This run uses the ASAP7 PDK with modified .lib files. The gates' delay, capacitance and power values were changed, so the results differ from those of the original ASAP7. The other PDK files (.lef, .gds, wire RC) are unchanged.

==> src/rtl/ctrl_pkg.sv <==
// Shared types and constants for the RL routing node packet controller.
package ctrl_pkg;

  localparam int WORD_WIDTH = 16;
  localparam logic [WORD_WIDTH-1:0] NULL_WORD = 16'hFFFF;

  typedef enum logic [2:0] {
    PKT_HB   = 3'd0,
    PKT_CHE  = 3'd1,
    PKT_INV  = 3'd2,
    PKT_MR   = 3'd3,
    PKT_CHTS = 3'd4,
    PKT_DATA = 3'd5,
    PKT_SOS  = 3'd6,
    PKT_NONE = 3'd7
  } pkt_type_t;

  typedef struct packed {
    logic kch;
    logic mni;
    logic qtu_fmb;
    logic nbr;
    logic reward;
    logic iam_dest;
  } ctrl_en_t;

endpackage

==> src/rtl/ctrl_decode.sv <==
// Combinational map from filtered packet type (plus header matches) to storage enables.
module ctrl_decode
  import ctrl_pkg::*;
(
  input  logic [2:0] pkt_type,
  input  logic       mr_match,
  input  logic       dest_match,
  output logic       en_kch,
  output logic       en_mni,
  output logic       en_qtu_fmb,
  output logic       en_nbr,
  output logic       en_reward,
  output logic       iam_dest
);

  always_comb begin
    en_kch     = 1'b0;
    en_mni     = 1'b0;
    en_qtu_fmb = 1'b0;
    en_nbr     = 1'b0;
    en_reward  = 1'b0;
    iam_dest   = 1'b0;
    case (pkt_type_t'(pkt_type))
      PKT_HB: begin
        en_qtu_fmb = 1'b1;
        en_nbr     = 1'b1;
      end
      PKT_CHE, PKT_CHTS: en_mni = 1'b1;
      PKT_INV, PKT_SOS:  en_kch = 1'b1;
      // Only route-reply MR packets that name our current CH refresh the neighbor table.
      PKT_MR:            en_nbr = mr_match;
      PKT_DATA: begin
        iam_dest   = dest_match;
        en_reward  = dest_match;
        en_qtu_fmb = dest_match;
      end
      default: ;
    endcase
  end

endmodule

==> src/rtl/controller.sv <==
// Per-node packet controller: registered storage enables, destination flag and slotted send grant.
module controller #(
  parameter int                    WORD_WIDTH = ctrl_pkg::WORD_WIDTH,
  parameter logic [WORD_WIDTH-1:0] NULL_WORD  = ctrl_pkg::NULL_WORD
) (
  input  logic                  clk,
  input  logic                  nrst,
  input  logic [2:0]            fPacketType,
  input  logic [WORD_WIDTH-1:0] fHopsFromCH,
  input  logic [WORD_WIDTH-1:0] fChosenCH,
  input  logic [WORD_WIDTH-1:0] fTimeslot,
  input  logic [WORD_WIDTH-1:0] destinationID,
  input  logic                  channel_clear,
  input  logic [WORD_WIDTH-1:0] myTimeslot,
  input  logic [WORD_WIDTH-1:0] myNodeID,
  input  logic                  role,
  input  logic                  iHaveData,
  input  logic [WORD_WIDTH-1:0] chosenCH,
  output logic                  en_KCH,
  output logic                  en_MNI,
  output logic                  en_QTU_FMB,
  output logic                  en_neighborTable,
  output logic                  en_reward,
  output logic                  iAmDestination,
  output logic                  okToSend
);

  ctrl_pkg::ctrl_en_t en_d, en_q;
  logic send_pending_d, send_pending_q;
  logic ok_to_send_d, ok_to_send_q;
  logic mr_match, dest_match, slot_ok, send_set;
  logic unused_hops;

  // Hop count travels with the packet but plays no part in the decode.
  assign unused_hops = ^fHopsFromCH;

  assign mr_match   = (fChosenCH == chosenCH);
  assign dest_match = (destinationID == myNodeID);

  ctrl_decode u_dec (
    .pkt_type   (fPacketType),
    .mr_match   (mr_match),
    .dest_match (dest_match),
    .en_kch     (en_d.kch),
    .en_mni     (en_d.mni),
    .en_qtu_fmb (en_d.qtu_fmb),
    .en_nbr     (en_d.nbr),
    .en_reward  (en_d.reward),
    .iam_dest   (en_d.iam_dest)
  );

  always_comb begin
    slot_ok        = (myTimeslot == NULL_WORD) ? 1'b1 : (fTimeslot == myTimeslot);
    ok_to_send_d   = send_pending_q & channel_clear & slot_ok;
    // Members relay data addressed to them toward their CH.
    send_set       = iHaveData | (en_d.iam_dest & ~role);
    // A new request in the grant cycle survives the clear.
    send_pending_d = send_set | (send_pending_q & ~ok_to_send_d);
  end

  always_ff @(posedge clk or negedge nrst) begin
    if (!nrst) begin
      en_q           <= '0;
      send_pending_q <= 1'b0;
      ok_to_send_q   <= 1'b0;
    end else begin
      en_q           <= en_d;
      send_pending_q <= send_pending_d;
      ok_to_send_q   <= ok_to_send_d;
    end
  end

  assign en_KCH           = en_q.kch;
  assign en_MNI           = en_q.mni;
  assign en_QTU_FMB       = en_q.qtu_fmb;
  assign en_neighborTable = en_q.nbr;
  assign en_reward        = en_q.reward;
  assign iAmDestination   = en_q.iam_dest;
  assign okToSend         = ok_to_send_q;

endmodule

==> config.mk <==
export PLATFORM = asap7
export DESIGN_NAME = controller
export DESIGN_NICKNAME = d
export VERILOG_FILES = /design/src/rtl/ctrl_pkg.sv /design/src/rtl/ctrl_decode.sv /design/src/rtl/controller.sv
export SDC_FILE = /design/constraint.sdc
export NUM_CORES = 1
export LEC_CHECK = 0
export ABC_AREA = 1
export BUFFER_PORTS_ARGS = -buffer_cell BUFx4_ASAP7_75t_R
export CORE_UTILIZATION = 40
export CORNER = WC
export DETAILED_ROUTE_END_ITERATION = 8
export GPL_TIMING_DRIVEN = 0
export PLACE_DENSITY = 0.79
export SYNTH_ARGS = -nofsm -noshare
export SYNTH_HDL_FRONTEND = slang
export SYNTH_SLANG_ARGS = --single-unit
export WC_NLDM_LIB_FILES = /design/modified/asap7sc7p5t_AO_RVT_SS_nldm_211120.lib /design/modified/asap7sc7p5t_INVBUF_RVT_SS_nldm_220122.lib /design/modified/asap7sc7p5t_OA_RVT_SS_nldm_211120.lib /design/modified/asap7sc7p5t_SIMPLE_RVT_SS_nldm_211120.lib /design/modified/asap7sc7p5t_SEQ_RVT_SS_nldm_220123.lib
==> constraint.sdc <==
# times in ps, capacitances in fF
create_clock -name clk -period 1090 [get_ports clk]
set_clock_uncertainty 15 [all_clocks]
set_input_delay 218 -clock clk [delete_from_list [all_inputs] [get_ports clk]]
set_output_delay 218 -clock clk [all_outputs]
set_load 2 [all_outputs]
==> asap7_excerpts/config.mk <==
# Some lines of asap7/config.mk
# The design's config.mk overrides what is set with ?=.
export DONT_USE_CELLS          = *x1p*_ASAP7* *xp*_ASAP7*
export DONT_USE_CELLS          += SDF* ICG*
export PLACE_DENSITY ?= 0.60
export MIN_ROUTING_LAYER       ?= M2
export MIN_CLK_ROUTING_LAYER   ?= M4
export MAX_ROUTING_LAYER       ?= M7
==> asap7_excerpts/tech.lef <==
# Some lines of asap7/lef/asap7_tech_1x_201209.lef
LAYER M1
  TYPE ROUTING ;
  DIRECTION VERTICAL ;
  PITCH 0.036 ;
  WIDTH 0.018 ;
END M1
LAYER M2
  TYPE ROUTING ;
  DIRECTION HORIZONTAL ;
  WIDTH 0.018 ;
  PITCH 0.045 0.036 ;
END M2
LAYER M3
  TYPE ROUTING ;
  DIRECTION VERTICAL ;
  PITCH 0.036 ;
  WIDTH 0.018 ;
END M3
LAYER M4
  TYPE ROUTING ;
  DIRECTION HORIZONTAL ;
  PITCH 0.048 ;
  WIDTH 0.024 ;
END M4
LAYER M5
  TYPE ROUTING ;
  DIRECTION VERTICAL ;
  PITCH 0.048 ;
  WIDTH 0.024 ;
END M5
LAYER M6
  TYPE ROUTING ;
  DIRECTION HORIZONTAL ;
  PITCH 0.064 ;
  WIDTH 0.032 ;
END M6
LAYER M7
  TYPE ROUTING ;
  DIRECTION VERTICAL ;
  PITCH 0.064 ;
  WIDTH 0.032 ;
  TYPE ROUTING ;
  DIRECTION VERTICAL ;
END M7
# Some lines of asap7/lef/asap7sc7p5t_28_R_1x_220121a.lef
SITE asap7sc7p5t
  CLASS CORE ;
  SIZE 0.054 BY 0.270 ;
END asap7sc7p5t
==> asap7_excerpts/setRC.tcl <==
# Some lines of asap7/setRC.tcl
# Resistance in kohm and capacitance in fF, per um of wire. Final timing uses extracted values instead.
set_layer_rc -layer M2 -resistance 4.62311E-02 -capacitance 1.84542E-01
set_layer_rc -layer M3 -resistance 3.63251E-02 -capacitance 1.53955E-01
set_layer_rc -layer M4 -resistance 2.03083E-02 -capacitance 1.89434E-01
set_layer_rc -layer M5 -resistance 1.93005E-02 -capacitance 1.71593E-01
set_layer_rc -layer M6 -resistance 1.18619E-02 -capacitance 1.76146E-01
set_layer_rc -layer M7 -resistance 1.25311E-02 -capacitance 1.47030E-01
set_wire_rc -signal -resistance 3.23151E-02 -capacitance 1.73323E-01
set_wire_rc -clock -resistance 5.13971E-02 -capacitance 1.44549E-01
==> asap7_excerpts/modified/cells.lib <==
/* modified .lib: these are not the original PDK's values */
/* An excerpt, not the whole library; the values are the modified ones that the flow read. Cells:
   for some kinds of gate, the type with the most total area after synthesis of run 1. Some cells of
   the worst setup path after layout of run 1 are included. Delay tables are given for some arcs of
   that path, cut to the rows and columns near its slews and loads. The other tables are samples,
   cut to their first index points. All files have the units and conditions of the first. Other
   cells, attributes and tables are omitted. */
/* /design/modified/asap7sc7p5t_AO_RVT_SS_nldm_211120.lib (modified) */
library (asap7sc7p5t_AO_RVT_SS_nldm_211120) {
  delay_model : table_lookup;
  capacitive_load_unit (1,ff);
  leakage_power_unit : "1pW";
  time_unit : "1ps";
  voltage_unit : "1V";
  nom_voltage : 0.63;
  lu_table_template (delay_template_7x7_x1) {
    variable_1 : input_net_transition;
    variable_2 : total_output_net_capacitance;
  }
  cell (AOI22x1_ASAP7_75t_R) {
    area : 0.1458;
    leakage_power () {
      value : 1387.79;
    }
    pin (Y) {
      direction : output;
      function : "(!A1 * !B1) + (!A1 * !B2) + (!A2 * !B1) + (!A2 * !B2)";
      max_capacitance : 46.08;
      timing () {
        related_pin : "A1";
        timing_sense : negative_unate;
        timing_type : combinational;
        cell_rise (delay_template_7x7_x1) {
          index_1 ("5, 10, 20");
          index_2 ("0.72, 1.44");
          values ( \
            "22.8019, 28.9314", \
            "24.8233, 30.8306", \
            "28.8015, 34.7243" \
          );
        }
      }
    }
    pin (A1) {
      direction : input;
      capacitance : 0.66173;
    }
    pin (A2) {
      direction : input;
      capacitance : 0.7518;
    }
    pin (B1) {
      direction : input;
      capacitance : 0.603756;
    }
    pin (B2) {
      direction : input;
      capacitance : 0.695695;
    }
  }
}
/* /design/modified/asap7sc7p5t_INVBUF_RVT_SS_nldm_220122.lib (modified) */
library (asap7sc7p5t_INVBUF_RVT_SS_nldm_211120) {
  lu_table_template (delay_template_7x7_x1) {
    variable_1 : input_net_transition;
    variable_2 : total_output_net_capacitance;
  }
  cell (BUFx2_ASAP7_75t_R) {
    area : 0.0729;
    leakage_power () {
      value : 2244.22;
    }
    pin (Y) {
      direction : output;
      function : "A";
      max_capacitance : 92.16;
      timing () {
        related_pin : "A";
        timing_sense : positive_unate;
        timing_type : combinational;
        cell_rise (delay_template_7x7_x1) {
          index_1 ("10, 20, 40, 80");
          index_2 ("1.44, 2.88, 5.76");
          values ( \
            "37.352, 44.9084, 58.4853", \
            "42.4537, 49.942, 63.6727", \
            "52.1168, 59.6342, 73.3776", \
            "66.5888, 74.3178, 88.2414" \
          );
        }
      }
    }
    pin (A) {
      direction : input;
      capacitance : 0.38494;
    }
  }
  cell (BUFx4_ASAP7_75t_R) {
    area : 0.10206;
    pin (Y) {
      direction : output;
      function : "A";
      max_capacitance : 184.32;
      timing () {
        related_pin : "A";
        timing_sense : positive_unate;
        timing_type : combinational;
        cell_rise (delay_template_7x7_x1) {
          index_1 ("10, 20, 40");
          index_2 ("2.88, 5.76");
          values ( \
            "50.0452, 58.5541", \
            "55.2068, 63.6958", \
            "66.1142, 74.5507" \
          );
        }
      }
    }
    pin (A) {
      direction : input;
      capacitance : 0.388653;
    }
  }
  cell (INVx1_ASAP7_75t_R) {
    area : 0.04374;
    leakage_power () {
      value : 466.724;
    }
    pin (Y) {
      direction : output;
      function : "!A";
      max_capacitance : 46.08;
      timing () {
        related_pin : "A";
        timing_sense : negative_unate;
        timing_type : combinational;
        cell_rise (delay_template_7x7_x1) {
          index_1 ("40, 80, 160");
          index_2 ("0.72, 1.44");
          values ( \
            "20.3694, 27.0945", \
            "26.9972, 36.3615", \
            "35.3603, 48.3396" \
          );
        }
      }
    }
    pin (A) {
      direction : input;
      capacitance : 0.439862;
    }
  }
}
/* /design/modified/asap7sc7p5t_OA_RVT_SS_nldm_211120.lib (modified) */
library (asap7sc7p5t_OA_RVT_SS_nldm_211120) {
  lu_table_template (delay_template_7x7_x1) {
    variable_1 : input_net_transition;
    variable_2 : total_output_net_capacitance;
  }
  cell (OA21x2_ASAP7_75t_R) {
    area : 0.10206;
    leakage_power () {
      value : 2770.2;
    }
    pin (Y) {
      direction : output;
      function : "(A1 * B) + (A2 * B)";
      max_capacitance : 92.16;
      timing () {
        related_pin : "A1";
        timing_sense : positive_unate;
        timing_type : combinational;
        cell_rise (delay_template_7x7_x1) {
          index_1 ("5, 10");
          index_2 ("1.44, 2.88, 5.76");
          values ( \
            "42.8802, 51.1193, 65.4998", \
            "45.0543, 53.3048, 67.69" \
          );
        }
      }
    }
    pin (A1) {
      direction : input;
      capacitance : 0.482225;
    }
    pin (A2) {
      direction : input;
      capacitance : 0.510349;
    }
    pin (B) {
      direction : input;
      capacitance : 0.499712;
    }
  }
}
/* /design/modified/asap7sc7p5t_SIMPLE_RVT_SS_nldm_211120.lib (modified) */
library (asap7sc7p5t_SIMPLE_RVT_SS_nldm_211120) {
  lu_table_template (delay_template_7x7_x1) {
    variable_1 : input_net_transition;
    variable_2 : total_output_net_capacitance;
  }
  power_lut_template (power_template_7x7_x1) {
    variable_1 : input_transition_time;
    variable_2 : total_output_net_capacitance;
  }
  cell (AND3x1_ASAP7_75t_R) {
    area : 0.08748;
    leakage_power () {
      value : 1749.05;
    }
    pin (Y) {
      direction : output;
      function : "(A * B * C)";
      max_capacitance : 46.08;
      timing () {
        related_pin : "A";
        timing_sense : positive_unate;
        timing_type : combinational;
        cell_rise (delay_template_7x7_x1) {
          index_1 ("5, 10");
          index_2 ("0.72, 1.44");
          values ( \
            "52.4281, 61.9655", \
            "54.4071, 63.8883" \
          );
        }
      }
    }
    pin (A) {
      direction : input;
      capacitance : 0.521235;
    }
    pin (B) {
      direction : input;
      capacitance : 0.485576;
    }
    pin (C) {
      direction : input;
      capacitance : 0.484826;
    }
  }
  cell (NAND2x1_ASAP7_75t_R) {
    area : 0.08748;
    leakage_power () {
      value : 958.706;
    }
    pin (Y) {
      direction : output;
      function : "(!A) + (!B)";
      max_capacitance : 46.08;
      timing () {
        related_pin : "A";
        timing_sense : negative_unate;
        timing_type : combinational;
        cell_rise (delay_template_7x7_x1) {
          index_1 ("5, 10");
          index_2 ("0.72, 1.44, 2.88");
          values ( \
            "23.3991, 30.8186, 45.3451", \
            "25.9693, 33.4526, 48.0393" \
          );
        }
      }
      internal_power () {
        related_pin : "B";
        rise_power (power_template_7x7_x1) {
          index_1 ("5, 10");
          index_2 ("0.72, 1.44");
          values ( \
            "0.0959971, 0.0989997", \
            "0.0920545, 0.0958142" \
          );
        }
      }
    }
    pin (A) {
      direction : input;
      capacitance : 0.887903;
    }
    pin (B) {
      direction : input;
      capacitance : 0.887466;
    }
  }
  cell (NOR2x1_ASAP7_75t_R) {
    area : 0.08748;
    leakage_power () {
      value : 1541.88;
    }
    pin (Y) {
      direction : output;
      function : "(!A * !B)";
      max_capacitance : 46.08;
      timing () {
        related_pin : "A";
        timing_sense : negative_unate;
        timing_type : combinational;
        cell_rise (delay_template_7x7_x1) {
          index_1 ("5, 10");
          index_2 ("0.72, 1.44, 2.88");
          values ( \
            "16.4547, 21.9419, 32.7963", \
            "18.3806, 23.9085, 34.8075" \
          );
        }
      }
      internal_power () {
        related_pin : "B";
        rise_power (power_template_7x7_x1) {
          index_1 ("5, 10");
          index_2 ("0.72, 1.44");
          values ( \
            "0.177272, 0.179852", \
            "0.172519, 0.175614" \
          );
        }
      }
    }
    pin (A) {
      direction : input;
      capacitance : 0.921401;
    }
    pin (B) {
      direction : input;
      capacitance : 0.936541;
    }
  }
  cell (OR4x1_ASAP7_75t_R) {
    area : 0.10206;
    leakage_power () {
      value : 1156.9;
    }
    pin (Y) {
      direction : output;
      function : "(A) + (B) + (C) + (D)";
      max_capacitance : 46.08;
      timing () {
        related_pin : "A";
        timing_sense : positive_unate;
        timing_type : combinational;
        cell_rise (delay_template_7x7_x1) {
          index_1 ("5, 10, 20");
          index_2 ("0.72, 1.44, 2.88");
          values ( \
            "22.8132, 28.5881, 39.6515", \
            "25.0309, 30.8069, 41.9306", \
            "29.2151, 35.0032, 45.9983" \
          );
        }
      }
    }
    pin (A) {
      direction : input;
      capacitance : 0.47643;
    }
    pin (B) {
      direction : input;
      capacitance : 0.438497;
    }
    pin (C) {
      direction : input;
      capacitance : 0.435034;
    }
    pin (D) {
      direction : input;
      capacitance : 0.451454;
    }
  }
  cell (TIEHIx1_ASAP7_75t_R) {
    area : 0.04374;
    leakage_power () {
      value : 0.778679;
    }
    pin (H) {
      direction : output;
      function : "1";
    }
  }
  cell (XNOR2x2_ASAP7_75t_R) {
    area : 0.16038;
    leakage_power () {
      value : 2099.17;
    }
    pin (Y) {
      direction : output;
      function : "(A * B) + (!A * !B)";
      max_capacitance : 92.16;
      timing () {
        related_pin : "A";
        timing_sense : positive_unate;
        timing_type : combinational;
        when : "B";
        cell_rise (delay_template_7x7_x1) {
          index_1 ("5, 10, 20");
          index_2 ("1.44, 2.88");
          values ( \
            "54.784, 64.8944", \
            "57.0576, 67.1716", \
            "61.5386, 71.6341" \
          );
        }
      }
    }
    pin (A) {
      direction : input;
      capacitance : 0.84806;
    }
    pin (B) {
      direction : input;
      capacitance : 0.807264;
    }
  }
}
/* /design/modified/asap7sc7p5t_SEQ_RVT_SS_nldm_220123.lib (modified) */
library (asap7sc7p5t_SEQ_RVT_SS_nldm_220123) {
  lu_table_template (delay_template_7x7) {
    variable_1 : input_net_transition;
    variable_2 : total_output_net_capacitance;
  }
  power_lut_template (passive_power_template_7x1) {
    variable_1 : input_transition_time;
  }
  cell (DFFASRHQNx1_ASAP7_75t_R) {
    area : 0.37908;
    leakage_power () {
      value : 3724.08;
    }
    pin (QN) {
      direction : output;
      function : "IQN";
      max_capacitance : 46.08;
      timing () {
        related_pin : "CLK";
        timing_sense : non_unate;
        timing_type : rising_edge;
        cell_fall (delay_template_7x7) {
          index_1 ("10, 20, 40, 80");
          index_2 ("0.72, 1.44");
          values ( \
            "153.672, 171.201", \
            "160.594, 178.08", \
            "173.507, 190.991", \
            "194.106, 211.658" \
          );
        }
      }
    }
    pin (CLK) {
      direction : input;
      capacitance : 0.377564;
      internal_power () {
        when : "(!D * !RESETN * !SETN * !QN)";
        rise_power (passive_power_template_7x1) {
          index_1 ("5, 10");
          values ( \
            "0.18255, 0.181199" \
          );
        }
      }
    }
    pin (D) {
      direction : input;
      capacitance : 0.459196;
    }
    pin (RESETN) {
      direction : input;
      capacitance : 0.612502;
    }
    pin (SETN) {
      direction : input;
      capacitance : 0.892977;
    }
    ff (IQN,IQNN) {
      clear : "!SETN";
      clocked_on : "CLK";
      next_state : "!D";
      preset : "!RESETN";
    }
  }
}
(results with the modified .lib)
# --- Yosys cells after proc, flatten, opt, wreduce, memory -nomap -nowiden ---
# Index checks and enable logic that the tools add are counted.
totals:
  regBits: 7
  in_bits: 120
  output_inout_bits: 7
  wordCells: 34
op_classes:
  eq_ne: 10
  muxes: 6
  bitwise: 8
  reduce_logical: 3
op_table:
  columns: ["operator", "n"]
  rows:
  - ["$eq 16x16->1", 3]
  - ["$eq 16x16->1 const B", 1]
  - ["$eq 3x3->1 const B", 3]
  - ["$eq 3x2->1 const B", 2]
  - ["$and 1x1->1", 4]
  - ["$mux 1", 4]
  - ["$pmux 1 s2", 2]
  - ["$reduce_or 2->1", 2]
  - ["$eq 3x1->1 const B", 1]
  - ["$logic_not 3->1", 1]
  - ["$not 1->1", 2]
  - ["$or 1x1->1", 2]

# --- Logic depth before layout (Yosys ltp) ---
# Gate-level depths: netlist of run 1.
logic_depth:
  depth_word: 6
  depth_mapped: 9
  mapped_depth_nobuf: 9

# --- Hierarchy ---
# Synthesis of run 1 repeated with hierarchy kept, for this count alone.
hier_totals:
  hier_cells: 181
  area_unflattened_um2: 20.004
modules_own_cells:
  columns: ["module", "instances", "cells_per_inst", "area_each_um2"]
  rows:
  - ["controller", 1, 163, 18.035]
  - ["ctrl_decode", 1, 18, 1.968]

# --- Least setup slack after synthesis of run 1 ---
# OpenSTA, ideal clock, no wires.
synth_path:
  kind: "input to register"
  from: "input port myNodeID[14]"
  to: "register send_pending_q"
  arrival_ps: 451.3
  required_time_ps: 1000.1
  setup_slack_ps: 548.8
  path_stages: 9
  n_path_buf: 0
  cell_sequence: "INVx1 NOR2x1 NOR2x1 NAND2x1 NOR2x1 NAND2x2 NOR3x2 AOI21x1 NAND2x2"
synth_between:
  elab_chain_cells: 5
synth_rtl:
  columns: ["element", "line_no", "rtl"]
  rows:
  - ["start: declaration", "controller.sv:15", "input logic [WORD_WIDTH-1:0] myNodeID,"]
  - ["$eq 16x16->1", "controller.sv:38", "assign dest_match = (destinationID == myNodeID);"]
  - ["$mux 1", null, null]
  - ["via u_dec.en_reward", "ctrl_decode.sv:12", "output logic en_reward,"]
  - ["$and 1x1->1", "controller.sv:56", "send_set = iHaveData | (en_d.iam_dest & ~role);"]
  - ["$or 1x1->1", "controller.sv:56", null]
  - ["$or 1x1->1", "controller.sv:58", "send_pending_d = send_set | (send_pending_q & ~ok_to_send_d);"]
  - ["via send_pending_d", "controller.sv:29", "logic send_pending_d, send_pending_q;"]
  - ["end signal: assignment", "controller.sv:68", "send_pending_q <= send_pending_d;"]
  - ["end: declaration", "controller.sv:29", null]
# The timed path passes the listed nets, and every way through them passes these cells.

# --- Worst setup path in the final report of run 1 ---
layout_path:
  from: "register en_q (netlist bit iAmDestination)"
  to: "output port iAmDestination"
layout_rtl:
  columns: ["element", "line_no", "rtl"]
  rows:
  - ["start: declaration", "controller.sv:28", "ctrl_pkg::ctrl_en_t en_d, en_q;"]
  - ["start signal: assignment", "controller.sv:67", "en_q <= en_d;"]
  - ["end: declaration", "controller.sv:24", "output logic iAmDestination,"]
# No word-level cell between the ends.

# --- Cells and area after synthesis of run 1, for the excerpt's cell types ---
synth_cell_usage:
  columns: ["cell_type", "n", "area_um2"]
  rows:
  - ["NOR2x1", 43, 3.762]
  - ["NAND2x1", 36, 3.149]
  - ["DFFASRHQNx1", 7, 2.654]
  - ["INVx1", 56, 2.449]
  - ["AOI22x1", 15, 2.187]
  - ["XNOR2x2", 13, 2.085]
  - ["AND3x1", 7, 0.612]
  - ["OA21x2", 2, 0.204]
  - ["OR4x1", 2, 0.204]
  - ["BUFx2", 1, 0.073]
  - ["TIEHIx1", 1, 0.044]
  - ["types not in the excerpt (8)", 21, 3.018]
  - ["all cells", 204, 20.441]

# --- Cell delays on the worst setup path of the routed design of run 1 ---
# With extracted wires. A load is pins plus wire; the timer also models wire resistance, so a delay can differ from the table's value at that load.
layout_launch:
  kind: "register to output"
  launch_clock_arrival_ps: 76.0
layout_arcs:
  columns: ["cell_type", "arc", "edge_in_out", "input_wire_delay_ps", "input_transition_ps", "fanout", "load_fF", "arc_delay_ps", "t_out_ps"]
  rows:
  - ["DFFASRHQNx1", "CLK->QN", "rise->fall", 0.0, 28.3, 1, 0.45, 159.5, 235.5]
  - ["INVx1", "A->Y", "fall->rise", 0.0, 57.7, 2, 0.82, 24.4, 259.9]
  - ["BUFx2", "A->Y", "rise->rise", 0.0, 28.4, 1, 0.44, 41.3, 301.2]
  - ["BUFx4", "A->Y", "rise->rise", 0.0, 14.6, 1, 2.14, 50.2, 351.5]
layout_path_end:
  arrival_ps: 351.7
  required_time_ps: 857.0
  setup_slack_ps: 505.3

(results with the modified .lib)
==> flow_metrics.env, run 1 <==
export IMPL_wl_um=446
export IMPL_synth_area_top_cells="NOR2x1, NAND2x1, DFFASRHQNx1"
export IMPL_clk_pin_slew_worst_paths_ps=28
export IMPL_drive_gt1_share_pct=44.14
export IMPL_cts_buffer_depth=2
export IMPL_rows=26
export IMPL_post_drt_wl_per_cell_um=1.186
export IMPL_cts_resized_gates=0
export IMPL_rsz0062_at_grt="no"
export IMPL_drv_cap=0
export IMPL_start_kind="flip-flop"
export IMPL_yosysWarnings=1
export IMPL_grt_overflow=0
export IMPL_grt_pass1_wl_um=774
export IMPL_finalSetupTns_ps=0
export IMPL_power_leakage_nw=393.4
export IMPL_status="completed"
export IMPL_grt_usage_pct=7.013
export IMPL_io_pins=127
export IMPL_irDropWorstVdd_mv=0.1843
export IMPL_initial_core_util_pct=41.16
export IMPL_postCtsHoldBufs=0
export IMPL_vias=1874
export IMPL_nets=445
export IMPL_powerDensity_nw_per_um2=666.9
export IMPL_slew_headroom_pct=72.02
export IMPL_grt_max_degree=8
export IMPL_htreeDepth=1
export IMPL_syn_area_um2=20.44
export IMPL_hold_viol_final=0
export IMPL_cts_root_buf="BUFx2"
export IMPL_final_max_slew_viol_count=0
export IMPL_syn_instance_count=204
export IMPL_synth_avg_cell_area_um2=0.1002
export IMPL_cts_setup_buffers=0
export IMPL_drc=0
export IMPL_drtAntennaViolNets=0
export IMPL_synth_top_cell_area_share_pct=18.40
export IMPL_hp_class="in2async"
export IMPL_antenna_cells=0
export IMPL_synthToLayoutAreaGrowth_pct=65.05
export IMPL_end_kind="primary output"
export IMPL_fp_dieH_um=9.148
export IMPL_final_cell_mix="BUFx4, INVx1, NOR2x1"
export IMPL_first_pass_iters=2
export IMPL_fmax_mhz=1710
export IMPL_postLayoutCoreUtil_pct=67.94
export IMPL_cts_tree="built"
export IMPL_synthDistinctLibCells=19
export IMPL_cts_sinks=7
export IMPL_cts_buffers=3
export IMPL_ys_ff_latch=7
export IMPL_grt_pass1_vias=2035
export IMPL_gp_congestion=0.5148
export IMPL_synth_top_area_cell="NOR2x1"
export IMPL_period_minus_slack_ps=584.7
export IMPL_final_common_cell="BUFx4"
export IMPL_setup_viol=0
export IMPL_worst_slew_pin_slew_ps=89.55
export IMPL_synth_yosys_seq_area_share_pct=12.98
export IMPL_cp_data_arrival_time_ps=352
export IMPL_final_period_utilization_pct=53.64
export IMPL_worstPathMaxFanout=2
export IMPL_vias_per_cell=4.984
export IMPL_criticalPathCategory="reg2out"
export IMPL_die_x_um=9.148
export IMPL_portBuffers=110
export IMPL_drtIter0Drc=11
export IMPL_cp_data_required_time_ps=857
export IMPL_fill_cells=308
export IMPL_clock_latency_ps=76
export IMPL_fp_coreArea_um2=49.66
export IMPL_dp_hpwl_um=443.3
export IMPL_dieArea_um2=83.69
## path summary, 6_finish.rpt
path                                     startpoint                       end  slack [ps]  depth (start not counted)
min reg2reg                send_pending_q$_DFF_PN0_        okToSend$_DFF_PN0_         147                          1
max in group asynchronous                      nrst          en_KCH$_DFF_PN0_         935                          1
max                        iAmDestination$_DFF_PN0_            iAmDestination         505                          3
min                                            nrst        okToSend$_DFF_PN0_         100                          1
min in group clk           send_pending_q$_DFF_PN0_        okToSend$_DFF_PN0_         147                          1
max reg2reg                send_pending_q$_DFF_PN0_  send_pending_q$_DFF_PN0_         722                          3
## critical path: stages (launching register included)
cell,delay (ps)
DFFASRHQNx1,160
INVx1,24
BUFx2,41
BUFx4,50
## report_power, final
| part | internal (mW) | leakage, nW | total [mW] | switching (mW) |
|---|---|---|---|---|
| registers | 0.00353 | 13.9 | 0.00358 | 0.0000372 |
| clock network | 0.00173 | 4.49 | 0.00352 | 0.00178 |
| logic | 0.00844 | 375 | 0.0154 | 0.00659 |
| total | 0.0137 | 393 | 0.0225 | 0.00841 |
## synthesized netlist by cell type
library cell	number
AOI22x1	15
TIEHIx1	1
AND2x2	2
NAND2x2	4
AOI21x1	4
XNOR2x2	13
NOR3x2	1
NOR3x1	3
NAND2x1	36
INVx5	1
INVx1	56
BUFx2	1
OAI21x1	1
OR4x1	2
AND3x1	7
OA21x2	2
XOR2x2	5
DFFASRHQNx1	7
NOR2x1	43
## per-layer routing
metal | track usage [%] | wire length, µm
M3 | 11.96 | 166
M5 | 6.607 | 68
M2 | 11.86 | 146
M6 | 0 | 0
M7 | 0 | 0
M4 | 4.693 | 64
## stage by stage
step                std cells  cell area (µm²)  hold slack, ps  worst slack [ps]  power (mW)
finish                    376            33.74           100.1             505.3     0.02250
global route              376            33.74           90.63             489.6     0.02378
CTS                       376            33.74           97.34             502.6     0.02272
detailed placement        372            33.45           154.4             470.8     0.01915
global placement          372            33.45           149.7             471.7     0.01899
floorplan                 210            20.70           145.7             548.8     0.01144
## logic make-up (layout without fill, tap and decap cells)
family | count (synthesis) | after routing | share of synthesized area (%)
AND/OR/NAND/NOR | 98 | 98 | 45.29
buffers and inverters | 58 | 172 | 12.84
AO/OA/AOI/OAI | 22 | 22 | 14.55
XOR/XNOR | 18 | 18 | 14.12
flip-flops | 7 | 7 | 12.98
other | 1 | 7 | 0.2140
## layout make-up
type                       count  area [µm²]  share of cell area [%]
sequential                     7       2.654                   7.865
multi-input combinational    138       15.12                   44.81
tap                           52       1.516                   4.494
buffer                         1     0.07290                  0.2161
clock buffer                   4      0.2916                  0.8643
tie                            7      0.3062                  0.9075
inverter                      57       2.552                   7.563
timing repair buffer         110       11.23                   33.28
## registers in the layout, indices dropped and copies added, names as in the netlist
signal / count
iAmDestination: 1
en_MNI: 1
en_neighborTable: 1
en_QTU_FMB: 1
en_KCH: 1
okToSend: 1
send_pending_q: 1
Note: power is estimated with default switching activity, not from simulation.
==> run 2, diff against run 1 <==
--- a/config.mk
+++ b/config.mk
@@ -7,7 +7,7 @@
 export LEC_CHECK = 0
 export ABC_AREA = 1
 export BUFFER_PORTS_ARGS = -buffer_cell BUFx4_ASAP7_75t_R
-export CORE_UTILIZATION = 40
+export CORE_UTILIZATION = 38
 export CORNER = WC
 export DETAILED_ROUTE_END_ITERATION = 8
 export GPL_TIMING_DRIVEN = 0
==> constraint.sdc (replaced) <==
# times in ps, capacitances in fF
create_clock -name clk -period 520 [get_ports clk]
set_clock_uncertainty 15 [all_clocks]
set_input_delay 104 -clock clk [delete_from_list [all_inputs] [get_ports clk]]
set_output_delay 104 -clock clk [all_outputs]
set_load 2 [all_outputs]
(results with the modified .lib)
==> run 2 against run 1 <==
Against the previous run: final area up 0.22%; worst setup slack got worse by 460 ps; largest power group unchanged; clock power increased by 110%; die area up 4.1%; via count rose by 2.0%; critical path depth unchanged.
==> flow_metrics.env, run 2 (synthesis gave the netlist of run 1 again) <==
export IMPL_end_kind="primary output"
export IMPL_power_leakage_nw=394.5
export IMPL_slew_headroom_pct=71.35
export IMPL_cts_buffers=3
export IMPL_period_minus_slack_ps=471.7
export IMPL_rows=26
export IMPL_dp_slack_ps=14.29
export IMPL_wl_m3_um=192
export IMPL_cp_data_required_time_ps=401
export IMPL_cts_root_buf="BUFx2"
export IMPL_postPlaceCellArea_um2=33.45
export IMPL_grt_overflow=0
export IMPL_cp_data_arrival_time_ps=353
export IMPL_synthToLayoutAreaGrowth_pct=65.41
export IMPL_p_int_mw=0.02875
export IMPL_setup_ws_ps=48.30
export IMPL_worstPathMaxFanout=2
export IMPL_drive_gt1_share_pct=44.31
export IMPL_cts_resized_gates=0
export IMPL_antenna_cells=0
export IMPL_htreeDepth=1
export IMPL_die_x_um=9.334
export IMPL_gp_congestion=0.5103
export IMPL_cts_buffer_depth=2
export IMPL_fp_coreArea_um2=51.18
export IMPL_final_cell_mix="BUFx4, INVx1, NOR2x1"
export IMPL_wl_um=468
export IMPL_hold_viol_final=0
export IMPL_finalSetupTns_ps=0
export IMPL_clk_pin_slew_worst_paths_ps=29
export IMPL_wl_m4_um=74
export IMPL_initial_core_util_pct=39.94
export IMPL_grt_usage_pct=7.039
export IMPL_final_common_cell="BUFx4"
export IMPL_worst_slew_pin_slew_ps=91.68
export IMPL_final_period_utilization_pct=90.71
export IMPL_criticalPathCategory="reg2out"
export IMPL_setup_viol=0
export IMPL_grt_pass1_wl_um=795
export IMPL_grt_pass1_vias=2023
export IMPL_total_power_mw=0.04692
export IMPL_cts_setup_buffers=0
export IMPL_nets=446
export IMPL_vias_per_cell=5.069
export IMPL_dieArea_um2=87.12
export IMPL_drv_cap=0
export IMPL_wl_m2_um=146
export IMPL_powerDensity_nw_per_um2=1388
export IMPL_drc=0
export IMPL_cts_tree="built"
export IMPL_fp_dieH_um=9.334
export IMPL_io_pins=127
export IMPL_vias=1911
export IMPL_pwr_share_seq_pct=15.9
export IMPL_fmax_mhz=2120
export IMPL_drtAntennaViolNets=0
export IMPL_drtIter0Drc=24
export IMPL_grt_max_degree=8
export IMPL_hp_class="in2async"
export IMPL_status="completed"
export IMPL_pwr_share_comb_pct=68.3
export IMPL_postCtsHoldBufs=1
export IMPL_p_sw_mw=0.01777
export IMPL_start_kind="flip-flop"
export IMPL_switching_share_pct=37.87
export IMPL_dp_hpwl_um=460.8
export IMPL_cts_sinks=7
export IMPL_portBuffers=110
export IMPL_rsz0062_at_grt="no"
export IMPL_first_pass_iters=2
export IMPL_irDropWorstVdd_mv=0.4269
export IMPL_postLayoutCoreUtil_pct=66.07
export IMPL_design_area_um2=33.81
export IMPL_final_max_slew_viol_count=0
export IMPL_clock_latency_ps=76
export IMPL_p_clk_share_pct=15.8
export IMPL_post_drt_wl_per_cell_um=1.241
## run 2: cell count changes in the layout (fill, tap and decap cells not counted), sizes merged
cell  delta
BUF      +1
## run 2: metrics by stage
stage	hold slack (ps)	std cells
6_report	18.98	377
5_1_grt	10.75	377
3_3_place_gp	74.83	372
2_1_floorplan	36.18	210
3_5_place_dp	74.80	372
4_1_cts	17.38	377
## run 2: layout make-up
| cell class | count | area, µm² |
|---|---|---|
| flip-flops and latches | 7 | 2.654 |
| clock buffers | 4 | 0.2916 |
| multi-input cells | 138 | 15.12 |
| well taps | 52 | 1.516 |
| plain buffers | 1 | 0.07290 |
| tie cells | 7 | 0.3062 |
| repair buffers | 111 | 11.30 |
| inverters | 57 | 2.552 |
| fillers | 291 | 17.36 |
## run 2: power groups by stage
stage / Clock (mW) / Combinational, mW / Sequential [mW]
after floorplan: 0 / 0.0162 / 0.00765
after global placement: 0 / 0.0317 / 0.00766
after detailed placement: 0 / 0.0322 / 0.00766
after CTS: 0.00766 / 0.0323 / 0.00748
after global routing: 0.00846 / 0.0340 / 0.00748
final: 0.00741 / 0.0320 / 0.00748
## run 2: worst paths after layout
kind	from	to	slack, ps	cells after the start
setup reg to reg	send_pending_q$_DFF_PN0_	send_pending_q$_DFF_PN0_	150	3
hold / removal	nrst	iAmDestination$_DFF_PN0_	19	2
min in group clk	fPacketType[0]	en_KCH$_DFF_PN0_	38	2
setup / recovery	iAmDestination$_DFF_PN0_	iAmDestination	48	3
max in group asynchronous	nrst	send_pending_q$_DFF_PN0_	445	2
hold reg to reg	send_pending_q$_DFF_PN0_	okToSend$_DFF_PN0_	150	1
## run 2: critical path, stage by stage, from the launching register on
cell and delay (ps):
DFFASRHQNx1 160, INVx1 25, BUFx2 41, BUFx4 50
## run 2: layer usage
layer / GRT usage (%) / share of wire (%)
M7: 0 / 0
M6: 0 / 0
M5: 4.748 / 12
M4: 5.110 / 16
M3: 12.78 / 41
M2: 12.36 / 31
==> run 3, diff against run 2 <==
--- a/config.mk
+++ b/config.mk
@@ -5,13 +5,12 @@
 export SDC_FILE = /design/constraint.sdc
 export NUM_CORES = 1
 export LEC_CHECK = 0
-export ABC_AREA = 1
 export BUFFER_PORTS_ARGS = -buffer_cell BUFx4_ASAP7_75t_R
-export CORE_UTILIZATION = 38
+export CORE_UTILIZATION = 33
 export CORNER = WC
 export DETAILED_ROUTE_END_ITERATION = 8
 export GPL_TIMING_DRIVEN = 0
-export PLACE_DENSITY = 0.79
+export PLACE_DENSITY = 0.78
 export SYNTH_ARGS = -nofsm -noshare
 export SYNTH_HDL_FRONTEND = slang
 export SYNTH_SLANG_ARGS = --single-unit
(results with the modified .lib)
==> run 3 against run 2 <==
Against the previous run: sequential power about the same; non-clock buffer count unchanged; routed wire length down 13%; die area down 13%; cell count down 28%; worst setup slack worse by 37 ps; critical path depth up 3; synthesized cell count down 48%; critical path type is now in2reg; critical endpoint is now send_pending_q$_DFF_PN0_; largest cell class is now non-clock buffers; largest power group unchanged; highest routed layer unchanged.
==> flow_metrics.env, run 3 <==
export IMPL_status="completed"
export IMPL_fp_coreArea_um2=43.04
export IMPL_reg2reg_from="send_pending_q$_DFF_PN0_"
export IMPL_power_leakage_nw=349.4
export IMPL_synthFlopType="DFFASRHQNx1"
export IMPL_cp_data_required_time_ps=531
export IMPL_rows=24
export IMPL_wl_m2_um=97
export IMPL_maxUsedRoutingLayer="M5"
export IMPL_final_period_utilization_pct=97.74
export IMPL_multi_input_area_um2=11.12
export IMPL_wl_m4_um=65
export IMPL_synth_area_top_cells="XNOR2x2, DFFASRHQNx1, XNOR2x1"
export IMPL_startpoint="destinationID[3]"
export IMPL_grt_max_degree=8
export IMPL_cts_buffer_depth=2
export IMPL_grt_pass1_vias=1631
export IMPL_regArea_um2=2.654
export IMPL_cts_tree="built"
export IMPL_wl_m3_um=163
export IMPL_synthDistinctLibCells=20
export IMPL_start_kind="primary input"
export IMPL_cts_buffers=3
export IMPL_synthToLayoutAreaGrowth_pct=88.25
export IMPL_slew_headroom_pct=69.34
export IMPL_nets=346
export IMPL_setup_viol=0
export IMPL_grt_usage_pct=6.906
export IMPL_syn_area_um2=14.77
export IMPL_hp_class="in2async"
export IMPL_yosysMostFrequentCell="XNOR2x2"
export IMPL_die_x_um=8.690
export IMPL_fmax_mhz=1968
export IMPL_ys_ff_latch=7
export IMPL_wl_um=409
export IMPL_drc=0
export IMPL_synth_top_cell_area_share_pct=39.09
export IMPL_first_pass_iters=2
export IMPL_synth_yosys_seq_area_share_pct=17.97
export IMPL_vias_per_cell=5.234
export IMPL_drv_cap=0
export IMPL_cts_sinks=7
export IMPL_final_max_slew_viol_count=0
export IMPL_vias=1429
export IMPL_cp_data_arrival_time_ps=519
export IMPL_grt_pass1_wl_um=661
export IMPL_io_pins=127
export IMPL_cts_root_buf="BUFx2"
export IMPL_antenna_cells=0
export IMPL_grt_overflow=0
export IMPL_drtAntennaViolNets=0
export IMPL_yosysWarnings=1
export IMPL_dp_cells=270
export IMPL_fin_cells=273
export IMPL_portBuffers=110
export IMPL_fill_cells=236
export IMPL_end_kind="flip-flop"
export IMPL_htreeDepth=1
export IMPL_worstPathMaxFanout=2
export IMPL_powerDensity_nw_per_um2=1548
export IMPL_initial_core_util_pct=34.32
export IMPL_gp_congestion=0.5353
export IMPL_clock_latency_ps=76
export IMPL_criticalPathCategory="in2reg"
export IMPL_post_drt_wl_per_cell_um=1.498
export IMPL_drtIter0Drc=1
export IMPL_synthArstFlopShare_pct=100.0
export IMPL_synthTopCellsByCount="XNOR2x2, INVx1, AND4x1"
export IMPL_worst_slew_pin_slew_ps=98.12
export IMPL_postLayoutCoreUtil_pct=64.60
export IMPL_rsz0062_at_grt="no"
export IMPL_hold_viol_final=0
export IMPL_fp_dieH_um=8.690
export IMPL_drive_gt1_share_pct=70.67
export IMPL_dp_hpwl_um=407.3
export IMPL_final_cell_mix="BUFx4, XNOR2x2, INVx1"
export IMPL_irDropWorstVdd_mv=0.3367
export IMPL_syn_instance_count=106
export IMPL_final_common_cell="BUFx4"
export IMPL_period_minus_slack_ps=508.2
export IMPL_synth_avg_cell_area_um2=0.1393
export IMPL_synth_top_area_cell="XNOR2x2"
export IMPL_cts_resized_gates=0
export IMPL_clk_pin_slew_worst_paths_ps=30
export IMPL_dieArea_um2=75.52
==> run 3: layer usage <==
layer | up-vias | GRT usage (%)
M7 | - | 0
M6 | 0 | 0
M5 | 0 | 7.410
M4 | 76 | 5.835
M3 | 136 | 12.26
M2 | 637 | 9.355
M1 | 580 | -
==> run 3: stage by stage <==
| stage | setup WS, ps | power (mW) | instance area (µm²) | setup TNS, ps | hold slack, ps |
|---|---|---|---|---|---|
| 6_report | 11.77 | 0.04304 | 27.80 | 0 | 17.75 |
| 5_1_grt | 3.556 | 0.04497 | 27.80 | 0 | 14.78 |
| 4_1_cts | 4.058 | 0.04333 | 27.80 | 0 | 16.81 |
| 3_5_place_dp | -111.8 | 0.03603 | 27.67 | -440.3 | 74.88 |
| 3_3_place_gp | -112.3 | 0.03568 | 27.67 | -445.6 | 74.70 |
| 2_1_floorplan | -46.36 | 0.02196 | 15.05 | -109.6 | 36.18 |
==> run 3: worst max-delay path: stages <==
cell     delay [ps]
BUFx4            49
XNOR2x2          76
AND4x1           78
AND3x1           74
AND5x1          101
OR4x1            37
==> run 3: cell families after synthesis <==
kind of cell,after synthesis,share of synthesized area [%]
xor gates and xnor gates,45,49.65
and+or+nand+nor,28,19.35
buffers and inverters,18,6.417
AOI/OAI and AO/OA,7,6.318
DFF,7,17.97
other,1,0.2962
==> run 3: worst paths after layout <==
| kind | endpoint | slack [ps] | depth (start not counted) |
|---|---|---|---|
| max | send_pending_q$_DFF_PN0_ | 12 | 6 |
| min | en_KCH$_DFF_PN0_ | 18 | 2 |
| max reg2reg | okToSend$_DFF_PN0_ | 171 | 2 |
| min reg2reg | okToSend$_DFF_PN0_ | 172 | 2 |
| max in group asynchronous | iAmDestination$_DFF_PN0_ | 445 | 2 |
| min in group clk | okToSend$_DFF_PN0_ | 60 | 2 |
==> run 3: report_power, final <==
part	leakage (nW)	switching (mW)	total [mW]	internal, mW
registers	13.9	0.0000819	0.00750	0.00740
logic	331	0.00818	0.0281	0.0196
clock network	4.49	0.00381	0.00744	0.00363
==> run 3: timing repair <==
item	CTS	global route
pin swaps	8	2
setup endpoints to repair	2	1
gates cloned	0	0
setup buffers	0	0
hold buffers	1	0
endpoints found under the hold margin	7	0
==> run 3: cell type report <==
class / instances / share of cell area [%]
repair buffers: 111 / 40.64
multi-input cells: 80 / 40.01
flip-flops and latches: 7 / 9.544
well taps: 48 / 5.034
inverters: 15 / 2.360
tie cells: 7 / 1.101
clock buffers: 4 / 1.049
plain buffers: 1 / 0.2622
